## src/rtl/vga_timing_pkg.sv

```systemverilog
// ---------------------------------------------------------------------------
// vga_timing_pkg
// Shared 640x480 VGA timing constants for the timing generator and the
// receive-side sync decoder, plus the decoder's lock FSM state type and a
// saturating 10-bit increment used by its pixel/line counters.
// ---------------------------------------------------------------------------
package vga_timing_pkg;

  localparam int H_CLOCKS        = 800;  // pixel ticks per line
  localparam int H_PULSEW_CLOCKS = 96;   // HSYNC low width
  localparam int H_FRONTP_CLOCKS = 16;   // HSYNC rise to first active pixel
  localparam int H_DISP_CLOCKS   = 640;  // active pixels per line

  localparam int V_LINES         = 521;  // lines per frame
  localparam int V_PULSEW_LINES  = 2;    // VSYNC low width
  localparam int V_FRONTP_LINES  = 10;   // VSYNC rise to first active line
  localparam int V_DISP_LINES    = 480;  // active lines per frame

  localparam int LOCK_FRAMES     = 2;    // consecutive good frames to lock

  localparam int H_ACT_START = H_PULSEW_CLOCKS + H_FRONTP_CLOCKS;  // 112
  localparam int V_ACT_START = V_PULSEW_LINES + V_FRONTP_LINES;    // 12

  // ST_ prefix keeps the state names clear of the decoder's LOCKED port.
  typedef enum logic [1:0] {
    ST_SEARCH,
    ST_ACQUIRE,
    ST_LOCKED
  } sync_state_e;

  // Counters stick at all-ones so a missing sync can never wrap back into
  // the active window.
  function automatic logic [9:0] sat_inc(input logic [9:0] value);
    return (value == 10'h3FF) ? value : value + 10'd1;
  endfunction

endpackage

```

## src/rtl/vga_sync_edge.sv

```systemverilog
// ---------------------------------------------------------------------------
// vga_sync_edge
// Two-flop synchronizer for one active-low sync line, a third flop holding
// the previous synchronized level, and falling-edge detection.
//   CLK_IN    : system clock
//   RST_N     : asynchronous active-low reset (flops reset to idle-high)
//   sync_line : raw asynchronous sync input
//   fall      : high for one cycle when the synchronized level goes 1 -> 0
// ---------------------------------------------------------------------------
module vga_sync_edge (
  input  logic CLK_IN,
  input  logic RST_N,
  input  logic sync_line,
  output logic fall
);

  logic s1, s2, s3;

  // NOTE: sequential state uses non-blocking assignments so every flop
  // samples the pre-edge value of its neighbour, forming a true shift chain.
  always_ff @(posedge CLK_IN or negedge RST_N) begin
    if (!RST_N) begin
      // Idle level of an active-low sync is high; resetting to 1 prevents a
      // false falling edge straight out of reset.
      s1 <= 1'b1;
      s2 <= 1'b1;
      s3 <= 1'b1;
    end else begin
      s1 <= sync_line;
      s2 <= s1;
      s3 <= s2;
    end
  end

  assign fall = s3 & ~s2;

endmodule

```

## src/rtl/vga_sync_decoder.sv

```systemverilog
// ---------------------------------------------------------------------------
// vga_sync_decoder
// Receive-side counterpart of the 640x480 VGA timing generator. Samples the
// syncs and 3-3-2 RGB at the 50 MHz system clock, recovers the 25 MHz pixel
// phase and pixel/line counters, locks after LOCK_FRAMES good frames and
// emits active-area pixels with coordinates.
//   CLK_IN      : 50 MHz system clock
//   RST_N       : asynchronous active-low reset
//   H_SYNC      : active-low horizontal sync
//   V_SYNC      : active-low vertical sync
//   RGB_in      : pixel colour {R[2:0],G[2:0],B[1:0]}
//   PIX_VALID   : active pixel on PIX_RGB/X_OUT/Y_OUT (only while locked)
//   PIX_RGB     : captured pixel colour
//   X_OUT/Y_OUT : active column / row
//   FRAME_START : one-cycle pulse after a VSYNC fall while locked
//   LOCKED      : timing locked
//   SYNC_ERR    : one-cycle pulse on a line/frame length violation
// ---------------------------------------------------------------------------
module vga_sync_decoder
  import vga_timing_pkg::*;
#(
  parameter int H_CLOCKS        = vga_timing_pkg::H_CLOCKS,
  parameter int H_PULSEW_CLOCKS = vga_timing_pkg::H_PULSEW_CLOCKS,
  parameter int H_FRONTP_CLOCKS = vga_timing_pkg::H_FRONTP_CLOCKS,
  parameter int H_DISP_CLOCKS   = vga_timing_pkg::H_DISP_CLOCKS,
  parameter int V_LINES         = vga_timing_pkg::V_LINES,
  parameter int V_PULSEW_LINES  = vga_timing_pkg::V_PULSEW_LINES,
  parameter int V_FRONTP_LINES  = vga_timing_pkg::V_FRONTP_LINES,
  parameter int V_DISP_LINES    = vga_timing_pkg::V_DISP_LINES,
  parameter int LOCK_FRAMES     = vga_timing_pkg::LOCK_FRAMES
) (
  input  logic       CLK_IN,
  input  logic       RST_N,
  input  logic       H_SYNC,
  input  logic       V_SYNC,
  input  logic [7:0] RGB_in,
  output logic       PIX_VALID,
  output logic [7:0] PIX_RGB,
  output logic [9:0] X_OUT,
  output logic [9:0] Y_OUT,
  output logic       FRAME_START,
  output logic       LOCKED,
  output logic       SYNC_ERR
);

  localparam logic [9:0] H_LAST   = 10'(H_CLOCKS - 1);
  localparam logic [9:0] V_LAST   = 10'(V_LINES - 1);
  localparam logic [9:0] H_ACT_LO = 10'(H_PULSEW_CLOCKS + H_FRONTP_CLOCKS);
  localparam logic [9:0] H_ACT_HI = 10'(H_PULSEW_CLOCKS + H_FRONTP_CLOCKS + H_DISP_CLOCKS);
  localparam logic [9:0] V_ACT_LO = 10'(V_PULSEW_LINES + V_FRONTP_LINES);
  localparam logic [9:0] V_ACT_HI = 10'(V_PULSEW_LINES + V_FRONTP_LINES + V_DISP_LINES);
  localparam logic [3:0] LOCK_TARGET = 4'(LOCK_FRAMES);

  logic        h_fall, v_fall;
  logic [7:0]  rgb_s1, rgb_s2;
  logic        phase, tick;
  logic [9:0]  h_cnt, v_cnt, h_next, v_next;
  logic        h_err, v_err, err, h_win, v_win, pix_fire;
  logic [3:0]  good_frames, good_frames_next;
  sync_state_e state, state_next;

  vga_sync_edge u_h_edge (.CLK_IN(CLK_IN), .RST_N(RST_N), .sync_line(H_SYNC), .fall(h_fall));
  vga_sync_edge u_v_edge (.CLK_IN(CLK_IN), .RST_N(RST_N), .sync_line(V_SYNC), .fall(v_fall));

  // The hfall cycle is itself phase 0 (a tick), so ticks land every second
  // cycle starting exactly at the HSYNC edge.
  assign tick = ~phase | h_fall;

  // NOTE: every always_comb output gets a default before any branch, so no
  // path leaves a signal unassigned and no latch is inferred.
  always_comb begin
    h_next = h_cnt;
    if (h_fall)    h_next = '0;
    else if (tick) h_next = sat_inc(h_cnt);

    v_next = v_cnt;
    if (v_fall)      v_next = '0;   // wins over a simultaneous hfall
    else if (h_fall) v_next = sat_inc(v_cnt);
  end

  // Length checks: wrong count at the sync edge, or the count running past
  // the period without one.
  assign h_err = (h_fall && h_cnt != H_LAST) || (tick && !h_fall && h_cnt == H_LAST);
  assign v_err = (v_fall && v_cnt != V_LAST) || (h_fall && !v_fall && v_cnt == V_LAST);
  assign err   = (state != ST_SEARCH) && (h_err || v_err);

  always_comb begin
    state_next       = state;
    good_frames_next = good_frames;
    unique case (state)
      ST_SEARCH: begin
        if (v_fall) begin
          state_next       = ST_ACQUIRE;
          good_frames_next = '0;
        end
      end
      ST_ACQUIRE: begin
        if (err) begin
          state_next       = ST_SEARCH;
          good_frames_next = '0;
        end else if (v_fall) begin
          good_frames_next = good_frames + 4'd1;
          if (good_frames + 4'd1 == LOCK_TARGET) state_next = ST_LOCKED;
        end
      end
      ST_LOCKED: begin
        if (err) state_next = ST_SEARCH;
      end
      default: state_next = ST_SEARCH;
    endcase
  end

  // Window is judged on the count this tick assigns, which is the pixel
  // whose colour sits in rgb_s2 now: coordinate and colour stay paired.
  assign h_win    = (h_next >= H_ACT_LO) && (h_next < H_ACT_HI);
  assign v_win    = (v_next >= V_ACT_LO) && (v_next < V_ACT_HI);
  assign pix_fire = tick && h_win && v_win && LOCKED;

  always_ff @(posedge CLK_IN or negedge RST_N) begin
    if (!RST_N) begin
      rgb_s1      <= '0;
      rgb_s2      <= '0;
      phase       <= 1'b0;
      h_cnt       <= '0;
      v_cnt       <= '0;
      state       <= ST_SEARCH;
      good_frames <= '0;
      PIX_VALID   <= 1'b0;
      PIX_RGB     <= '0;
      X_OUT       <= '0;
      Y_OUT       <= '0;
      FRAME_START <= 1'b0;
      LOCKED      <= 1'b0;
      SYNC_ERR    <= 1'b0;
    end else begin
      rgb_s1      <= RGB_in;
      rgb_s2      <= rgb_s1;
      phase       <= h_fall ? 1'b1 : ~phase;
      h_cnt       <= h_next;
      v_cnt       <= v_next;
      state       <= state_next;
      good_frames <= good_frames_next;
      PIX_VALID   <= pix_fire;
      if (pix_fire) begin
        PIX_RGB <= rgb_s2;
        X_OUT   <= h_next - H_ACT_LO;
        Y_OUT   <= v_next - V_ACT_LO;
      end
      FRAME_START <= v_fall && (state_next == ST_LOCKED);
      LOCKED      <= (state_next == ST_LOCKED);
      SYNC_ERR    <= err;
    end
  end

endmodule

```

## config.mk

```make
export PLATFORM = ihp-sg13g2
export DESIGN_NAME = vga_sync_decoder
export DESIGN_NICKNAME = d
export VERILOG_FILES = /design/src/rtl/vga_timing_pkg.sv /design/src/rtl/vga_sync_edge.sv /design/src/rtl/vga_sync_decoder.sv
export SDC_FILE = /design/constraint.sdc
export NUM_CORES = 1
export LEC_CHECK = 0
export BUFFER_PORTS_ARGS = -buffer_cell sg13g2_buf_2
export CORE_ASPECT_RATIO = 1.25
export CORE_UTILIZATION = 62
export DETAILED_ROUTE_END_ITERATION = 7
export PLACE_DENSITY_LB_ADDON = 0.15
export SYNTH_ARGS = -nofsm -noshare
export SYNTH_HDL_FRONTEND = slang
export SYNTH_SLANG_ARGS = --single-unit
```

## constraint.sdc

```tcl
create_clock -name CLK_IN -period 2.7 [get_ports CLK_IN]
set_input_delay 0.81 -clock CLK_IN [delete_from_list [all_inputs] [get_ports CLK_IN]]
set_output_delay 0.81 -clock CLK_IN [all_outputs]
set_load 0.05 [all_outputs]
```

==> results.py, run 1 <==
metrics = {
    "run_status": {
        "status": "finished with violations",
        "violations": "fanout limit",
    },
    "yosys": {
        "ys_top_cells_by_area": "dfrbpq_1 58%, mux2_1 4.8%, a21oi_1 3.2%",
        "netlist.area_leader.share": 0.581,
        "yosysTopAreaCell": "dfrbpq_1",
        "synth_common_cells": "80 x dfrbpq_1, 26 x inv_1, 24 x a21oi_1",
        "synthesis.instances": 351,
        "synth_area_per_cell_um2": 19.2,
        "yosysSeqAreaShare": 0.581,
        "synth_ff_type": "dfrbpq_1",
        "netlist_area_mm2": 0.00674,
        "ys_warn_count": 1,
        "ys_seq_elements": 80,
        "synth_cell_types": 30,
        "synth_most_common_cell": "dfrbpq_1",
        "syn_nets": 363,
    },
    "pwr": {
        "peakVddDrop_mv": 11.9,
        "p_leak_nw": 228,
        "p_per_area_mw_per_mm2": 336,
    },
    "setup_path": {
        "worstPathRequired_ns": 2.91,
        "crit_arrival_ns": 2.46,
        "critPathLaunchType": "flop",
        "critPathMaxFanout": 8,
        "endpoint_kind": "flop",
        "worstSetupPathType": "reg -> reg",
    },
    "timing": {
        "final-hold-violation-count": 0,
        "fmax_ghz": 0.445,
        "worstMarginPinSlew_ns": 0.380,
        "min_period_ns": 2.25,
        "drv_fanout": 1,
        "slew_violations": 0,
        "period_share": 0.832,
        "rsz0062_at_grt": "false",
        "max-slew-margin-rel": 0.848,
        "fin_tns_setup_ns": 0,
        "fin_ws_ns": 0.454,
        "finalClockSkew_ns": 0.00374,
        "finalSetupViolCount": 0,
    },
    "floorplanning": {
        "start_util": 0.642,
        "die_area_mm2": 0.0194,
        "n_tap_cell": 0,
        "core_mm2": 0.0105,
        "dieHeight_um": 152,
        "die-width_um": 128,
        "io_pins": 44,
        "rows": 30,
    },
    "clock_tree": {
        "ctsHtreeMaxLevel": 4,
        "ctsHoldBuffers": 0,
        "clock_latency_ns": 0.33,
        "root_buffer": "buf_4",
        "cts_buffer_depth": 2,
        "post-cts-setup-buffers": 0,
        "numClockSinks": 80,
        "clk_pin_slew_worst_paths_ns": 0.03,
        "numCtsBuffers": 17,
        "cts_tree": "done",
        "cts-resized-gates": 0,
    },
    "detailed_routing": {
        "drt_first_pass_iters": 4,
        "drtIter0Drc": 220,
        "drc": 0,
        "vias": 2755,
        "viasPerCell": 6.48,
        "wl_mm": 10.3,
        "wire_per_inst_um": 24.3,
        "drtAntennaViolNets": 0,
    },
    "placement": {
        "port_buffers": 43,
        "placed_area_mm2": 0.00714,
        "place_ws_ns": 0.481,
        "dpl.hpwl_mm": 7.84,
        "gp_congestion": 0.458,
    },
    "final_layout": {
        "fin_nets": 439,
        "finalInstanceArea_mm2": 0.00753,
        "fin_util": 0.717,
        "syn_to_final_growth_pct": 11.7,
        "layout-drive-gt1-share": 0.162,
        "antenna_cells": 0,
    },
    "global_routing": {
        "grt_pass1_wl_mm": 16.8,
        "grt_max_degree": 17,
        "antenna_found_initial": 0,
        "grt_use_total": 0.0758,
        "grt_overflow": 0,
        "grt_pass1_vias": 2709,
    },
    "min_path": {
        "hold_class": "reg -> reg",
    },
    "run": {
        "drv_cap": 0,
    },
}
==> final timing paths <==
check / start / endpoint / slack, ns / cells after the start
worst max-delay path: h_cnt[2] / X_OUT[7] / 0.45 / 8
worst min-delay path: rgb_s1[7] / rgb_s2[7] / 0.19 / 0
max in group asynchronous: RST_N / PIX_RGB[4] / 1.47 / 3
min in group asynchronous: RST_N / h_cnt[2] / 0.70 / 1
worst min register to register: rgb_s1[7] / rgb_s2[7] / 0.19 / 0
worst max register to register: h_cnt[2] / X_OUT[7] / 0.45 / 8
==> layout make-up <==
type,count,area (um2)
sequential,80,3920
fill,481,2980
multi-input combinational,229,2470
timing repair buffer,73,608
clock buffer,17,392
inverter,26,142
==> placed cells by master, fill, tap and decap left out, types with 5 or more instances in the layout <==
cell      netlist  layout
a221oi_1        6       6
nor2b_1         8       8
buf_2           2      43
nand4_1         8       8
mux2_2          8       8
a21oi_1        24      24
a21o_1          5       5
and2_1         12      12
nand3_1        14      14
buf_8           1      16
o21ai_1        21      21
xnor2_1         7       7
buf_1          11      30
nor2_1         21      21
nand2_1        20      20
and4_1          7       7
nor3_1         15      15
inv_1          26      26
nor4_1          5       5
a22oi_1         7       7
dfrbpq_1       80      80
nand2b_1        8       8
mux2_1         18      18
==> through the flow <==
step | hold slack [ns] | cells | total power, mW
6_report | 0.195 | 425 | 2.53
5_1_grt | 0.199 | 425 | 2.61
4_1_cts | 0.196 | 425 | 2.54
3_5_place_dp | 0.185 | 408 | 1.81
3_3_place_gp | 0.185 | 408 | 1.80
2_1_floorplan | 0.184 | 351 | 1.76
==> registers in the layout, summed over array words and instances, names as in the netlist <==
register / cells
FRAME_START: 1
LOCKED: 1
PIX_RGB: 8
PIX_VALID: 1
SYNC_ERR: 1
X_OUT: 10
Y_OUT: 10
good_frames: 4
h_cnt: 10
phase: 1
rgb_s1: 8
rgb_s2: 8
state: 1
u_h_edge.s1: 1
u_h_edge.s2: 1
u_h_edge.s3: 1
u_v_edge.s1: 1
u_v_edge.s2: 1
u_v_edge.s3: 1
v_cnt: 10
==> report_power, final <==
group / internal, mW / switching [mW]
registers: 1.66 / 0.0289
logic: 0.0408 / 0.0694
clock network: 0.446 / 0.287
==> metal layers <==
| metal | wire (um) | vias up | track usage |
|---|---|---|---|
| Metal1 | - | 1439 | - |
| Metal5 | 0 | - | 0 |
| Metal2 | 5660 | 1244 | 0.203 |
| Metal3 | 4240 | 72 | 0.108 |
| Metal4 | 444 | 0 | 0.000697 |
==> cell families after synthesis <==
| logic type | after synthesis | synth area share |
|---|---|---|
| compound gates | 63 | 0.0942 |
| simple gates | 130 | 0.178 |
| buf+inv | 42 | 0.0525 |
| flops | 80 | 0.581 |
| xor+xnor | 10 | 0.0215 |
| mux | 26 | 0.0721 |
==> critical path, cell delays in order, from the launching register on <==
cell and delay, ns:
dfrbpq_1 0.22, nand4_1 0.28, o21ai_1 0.30, nand2_1 0.10, a221oi_1 0.24, or3_2 0.22, and4_1 0.29, buf_1 0.26
mux2_1 0.21
Power figures use the tool's default switching activity.
==> run 2, diff against run 1 <==
--- a/config.mk
+++ b/config.mk
@@ -7,7 +7,7 @@
 export LEC_CHECK = 0
 export BUFFER_PORTS_ARGS = -buffer_cell sg13g2_buf_2
 export CORE_ASPECT_RATIO = 1.25
-export CORE_UTILIZATION = 62
+export CORE_UTILIZATION = 52
 export DETAILED_ROUTE_END_ITERATION = 7
 export PLACE_DENSITY_LB_ADDON = 0.15
 export SYNTH_ARGS = -nofsm -noshare
==> constraint.sdc (replaced) <==
create_clock -name CLK_IN -period 1.88 [get_ports CLK_IN]
set_input_delay 0.564 -clock CLK_IN [delete_from_list [all_inputs] [get_ports CLK_IN]]
set_output_delay 0.564 -clock CLK_IN [all_outputs]
set_load 0.05 [all_outputs]
==> run 2 against run 1 <==
Net effect:
- the run still ends with fanout limit unresolved
- fmax grew 27%
- sequential power grew 43%
- first-iteration DRC count shrank 2.7%
- clock power grew 45%
- critical endpoint is now PIX_RGB[2]
==> results.py, run 2 (same netlist as run 1, synthesis figures left out) <==
metrics = {
    "timing": {
        "final-hold-violation-count": 0,
        "finalSetupViolCount": 0,
        "max-slew-margin-rel": 0.892,
        "rsz0062_at_grt": "false",
        "period_share": 0.941,
        "finalClockSkew_ns": 0.0115,
        "fin_tns_setup_ns": 0,
        "slew_violations": 0,
        "fmax_ghz": 0.565,
        "worstMarginPinSlew_ns": 0.271,
        "drv_fanout": 1,
        "min_period_ns": 1.77,
    },
    "setup_path": {
        "critPathLaunchType": "flop",
        "slowest_delay_ns": 0.27,
        "endpoint_kind": "flop",
        "path_delay_family": "simple AND/OR/NAND/NOR gates",
        "critPathMaxFanout": 8,
        "worstPathCellList": "and4_1 > nand2_1 > o21ai_1 > a221oi_1 > a221oi_1 > and4_2 > buf_2 > mux2_1",
        "critPathBufInv": 1,
        "crit_arrival_ns": 1.98,
        "worstSetupPathType": "reg -> reg",
        "cp_slowest_cell": "and4_2",
        "worstPathRequired_ns": 2.10,
        "cp_common_cell": "a221oi_1",
    },
    "final_layout": {
        "antenna_cells": 0,
        "layout-drive-gt1-share": 0.177,
        "syn_to_final_growth_pct": 15.2,
        "fin_cells": 452,
        "mostFrequentLayoutCells": "80 x dfrbpq_1, 50 x buf_2, 48 x buf_1",
        "fin_nets": 466,
        "layout_commonest_cell": "dfrbpq_1",
    },
    "clock_tree": {
        "numCtsBuffers": 17,
        "clk_pin_slew_worst_paths_ns": 0.03,
        "numClockSinks": 80,
        "cts_buffer_depth": 2,
        "root_buffer": "buf_4",
        "clock_latency_ns": 0.34,
        "cts_tree": "done",
        "ctsHtreeMaxLevel": 4,
    },
    "global_routing": {
        "grt_pass1_wl_mm": 18.5,
        "grt_use_total": 0.0738,
        "grt_overflow": 0,
        "grt_pass1_vias": 2969,
        "antenna_found_initial": 0,
        "grt_max_degree": 17,
    },
    "pwr": {
        "p_comb_frac": 0.048,
        "p_per_area_mw_per_mm2": 469,
        "p_int_mw": 3.08,
        "p_leak_nw": 341,
        "power_frac_clock": 0.290,
        "switching_share": 0.154,
        "switchingPower_uw": 561,
        "pwr-share-seq": 0.662,
        "peakVddDrop_mv": 5.37,
    },
    "detailed_routing": {
        "drtIter0Drc": 214,
        "viasPerCell": 6.53,
        "wl_metal4_um": 668,
        "vias": 2951,
        "route.metal3.wl_mm": 4.78,
        "wire_per_inst_um": 25.1,
        "metal2_length_mm": 5.90,
        "drt_first_pass_iters": 5,
        "drc": 0,
        "wl_mm": 11.4,
        "drtAntennaViolNets": 0,
    },
    "placement": {
        "dpl.hpwl_mm": 8.59,
        "gp_congestion": 0.482,
        "port_buffers": 43,
        "placedCellCount": 431,
    },
    "floorplanning": {
        "n_tap_cell": 0,
        "rows": 33,
        "die_area_mm2": 0.0222,
        "core_mm2": 0.0126,
        "io_pins": 44,
        "start_util": 0.534,
        "die-width_um": 137,
        "dieHeight_um": 162,
    },
    "run": {
        "drv_cap": 0,
    },
    "run_status": {
        "status": "finished with violations",
        "violations": "fanout limit",
    },
    "min_path": {
        "hold_class": "reg -> reg",
    },
}
==> run 2: what timing repair did <==
action                                 in CTS  in global routing
setup buffers                               0                  4
endpoints found under the hold margin       0                  0
setup endpoints to repair                   0                 27
hold buffers                                0                  0
resized for setup                           0                  4
==> run 2: final timing paths <==
path	start	to	slack, ns	cells after the start
worst max register to register	h_cnt[2]	PIX_RGB[2]	0.11	8
worst min register to register	rgb_s1[2]	rgb_s2[2]	0.19	0
worst min-delay path	rgb_s1[2]	rgb_s2[2]	0.19	0
worst max-delay path	h_cnt[2]	PIX_RGB[2]	0.11	8
max in group asynchronous	RST_N	rgb_s1[6]	0.91	3
min in group asynchronous	RST_N	h_cnt[4]	0.48	1
==> run 2: cell type report <==
cell class / instances / area, um2
Fill cell: 673 / 4870
Inverter: 26 / 142
Timing Repair Buffer: 100 / 831
Multi-Input combinational cell: 229 / 2480
Clock buffer: 17 / 392
Sequential cell: 80 / 3920
==> run 2: power groups by stage <==
stage | logic, mW | clock network (mW) | registers [mW]
finish | 0.174 | 1.06 | 2.41
floorplan | 0.0977 | 0 | 2.43
detailed placement | 0.173 | 0 | 2.43
global placement | 0.170 | 0 | 2.43
global route | 0.196 | 1.15 | 2.42
CTS | 0.175 | 1.08 | 2.41
==> run 2: worst reg2reg max path, stage by stage, from the launching register on <==
cell and delay, ns:
dfrbpq_1 0.21, and4_1 0.22, nand2_1 0.13, o21ai_1 0.13, a221oi_1 0.13, a221oi_1 0.21
and4_2 0.27, buf_2 0.17, mux2_1 0.19
==> run 2: metal layers <==
layer	GRT usage	vias up	share of wire
Metal5	0	-	0.0018
Metal3	0.109	119	0.42
Metal1	-	1505	-
Metal4	0.00256	4	0.059
Metal2	0.197	1323	0.52
==> run 2: per-stage QoR <==
stage	worst slack, ns	power, mW	hold WS (ns)	util	cell area (um2)
4_1_cts	0.0743	3.67	0.194	0.610	7710
6_report	0.111	3.64	0.193	0.615	7770
3_5_place_dp	0.0801	2.61	0.184	0.579	7320
5_1_grt	0.00525	3.76	0.195	0.615	7770
2_1_floorplan	0.183	2.53	0.184	-	6740
3_3_place_gp	0.154	2.60	0.185	0.579	7320
==> run 3, diff against run 2 <==
==> constraint.sdc (replaced) <==
create_clock -name CLK_IN -period 1.44 [get_ports CLK_IN]
set_input_delay 0.432 -clock CLK_IN [delete_from_list [all_inputs] [get_ports CLK_IN]]
set_output_delay 0.432 -clock CLK_IN [all_outputs]
set_load 0.05 [all_outputs]
==> run 3 against run 2 <==
Net effect:
- the run ends with fanout limit, setup timing unresolved
- non-clock buffer count is 85 higher
- sequential cell count stayed put
- first-iteration DRC count is 18% lower
- die area stayed put
- setup slack worse by 0.33 ns
- count of clock-buffer cells in the layout is 15 higher
- critical path type unchanged
- global-route usage is 0.42 points higher
==> results.py, run 3 (same netlist as run 1, synthesis figures left out) <==
metrics = {
    "global_routing": {
        "grt_overflow": 0,
        "grt_max_degree": 17,
        "metal4_usage": 0.00299,
        "grt_use_total": 0.0780,
        "grt_pass1_vias": 3257,
        "grt_pass1_wl_mm": 19.9,
        "grt_use_metal3": 0.108,
        "antenna_found_initial": 0,
        "busiest_layer": "Metal2",
        "grt_use_metal2": 0.218,
    },
    "pwr": {
        "p_leak_nw": 302,
        "switching_share": 0.161,
        "peakVddDrop_mv": 7.79,
        "p_int_mw": 4.17,
        "p_per_area_mw_per_mm2": 561,
        "power_frac_clock": 0.312,
        "switchingPower_uw": 797,
        "pwr-share-seq": 0.634,
        "power.total_mw": 4.96,
        "p_comb_frac": 0.053,
    },
    "setup_path": {
        "critPathLaunchType": "flop",
        "reg2reg_depth": 10,
        "crit_arrival_ns": 1.88,
        "critPathBufInv": 3,
        "slowest_delay_ns": 0.26,
        "worstPathCellList": "and4_1 > nand2_2 > o21ai_1 > a221oi_1 > buf_1 > a221oi_1 > and4_2 > buf_8 > buf_2 > mux2_2",
        "worstSetupPathType": "reg -> reg",
        "cp_slowest_cell": "and4_2",
        "worstPathRequired_ns": 1.66,
        "path_delay_family": "simple AND/OR/NAND/NOR gates",
        "cp_num_cells": 10,
        "critPathMaxFanout": 4,
        "cp_common_cell": "a221oi_1",
        "endpoint_kind": "flop",
    },
    "timing": {
        "fin_tns_setup_ns": -5.20,
        "final-hold-violation-count": 0,
        "finalClockSkew_ns": 0.00700,
        "worstMarginPinSlew_ns": 0.256,
        "period_share": 1.15,
        "min_period_ns": 1.66,
        "rsz0062_at_grt": "true",
        "fmax_ghz": 0.602,
        "finalSetupViolCount": 29,
        "drv_fanout": 1,
        "max-slew-margin-rel": 0.898,
        "slew_violations": 0,
        "fin_ws_ns": -0.222,
    },
    "clock_tree": {
        "clock_latency_ns": 0.33,
        "clk_pin_slew_worst_paths_ns": 0.03,
        "ctsHtreeMaxLevel": 4,
        "cts_buffer_depth": 2,
        "numClockSinks": 80,
        "root_buffer": "buf_4",
        "cts_tree": "done",
        "ctsHoldBuffers": 0,
        "numCtsBuffers": 17,
    },
    "placement": {
        "gp_congestion": 0.469,
        "dpl.hpwl_mm": 9.03,
        "port_buffers": 43,
    },
    "detailed_routing": {
        "viasPerCell": 5.84,
        "drtIter0Drc": 175,
        "wire_per_inst_um": 22.2,
        "drt_first_pass_iters": 4,
        "vias": 3221,
        "wl_mm": 12.3,
        "drtAntennaViolNets": 0,
        "drc": 0,
    },
    "run_status": {
        "status": "finished with violations",
        "violations": "fanout limit, setup timing",
    },
    "floorplanning": {
        "io_pins": 44,
        "core_mm2": 0.0126,
        "die-width_um": 137,
        "rows": 33,
        "dieHeight_um": 162,
        "die_area_mm2": 0.0222,
        "n_tap_cell": 0,
        "start_util": 0.534,
    },
    "final_layout": {
        "mostFrequentLayoutCells": "121 x buf_1, 74 x dfrbpq_1, 65 x buf_2",
        "layout-drive-gt1-share": 0.236,
        "layout_commonest_cell": "buf_1",
        "antenna_cells": 0,
        "fin_util": 0.700,
        "syn_to_final_growth_pct": 31.2,
        "fin_nets": 551,
    },
    "min_path": {
        "holdPathStages": 1,
        "hold_class": "in -> reg",
    },
    "run": {
        "drv_cap": 0,
    },
}
-- run 3: stage by stage --
step | area (um2) | hold WS (ns) | setup slack (ns) | std cells
global route | 8840 | 0.135 | -0.276 | 552
global placement | 7850 | 0.184 | -0.265 | 499
finish | 8840 | 0.185 | -0.222 | 552
detailed placement | 7850 | 0.184 | -0.290 | 499
floorplan | 6750 | 0.184 | -0.222 | 351
CTS | 8710 | 0.166 | -0.171 | 551
-- run 3: final timing paths --
kind	from	endpoint	slack [ns]
max	h_cnt[0]	X_OUT[9]	-0.22
min	RGB_in[4]	rgb_s1[4]	0.18
max reg2reg	h_cnt[0]	X_OUT[9]	-0.22
min reg2reg	rgb_s1[3]	rgb_s2[3]	0.19
max in group asynchronous	RST_N	rgb_s2[5]	0.71
min in group asynchronous	RST_N	Y_OUT[4]	0.42
-- run 3: per-layer routing --
layer | routed length [um] | share of wire | vias to the layer above
Metal1 | - | - | 1688
Metal2 | 7000 | 0.57 | 1420
Metal3 | 4610 | 0.38 | 113
Metal4 | 653 | 0.053 | 0
Metal5 | 0 | 0 | -
-- run 3: worst reg2reg max path: stages (launching register included) --
cell      delay (ns)
dfrbpq_1        0.20
and4_1          0.20
nand2_2         0.07
o21ai_1         0.09
a221oi_1        0.12
buf_1           0.10
a221oi_1        0.16
and4_2          0.26
buf_8           0.10
buf_2           0.09
mux2_2          0.17
-- run 3: final cells by class --
cell class	instances	area (um2)
clock buffers	32	501
flip-flops and latches	80	3930
multi-input cells	229	2570
inverters	26	142
repair buffers	185	1700
fillers	572	3790
-- run 3: power by group through the flow --
stage	logic (mW)	clock network [mW]	registers, mW
5_1_grt	0.296	1.68	3.15
2_1_floorplan	0.128	0	3.18
3_3_place_gp	0.244	0	3.17
3_5_place_dp	0.249	0	3.18
6_report	0.264	1.55	3.15
4_1_cts	0.258	1.58	3.15
-- run 3: what timing repair did --
action | CTS | global route
pin swaps | 22 | 21
setup endpoints to repair | 36 | 40
resized for setup | 33 | 23
hold endpoints to repair | 0 | 0
setup buffers | 21 | 5
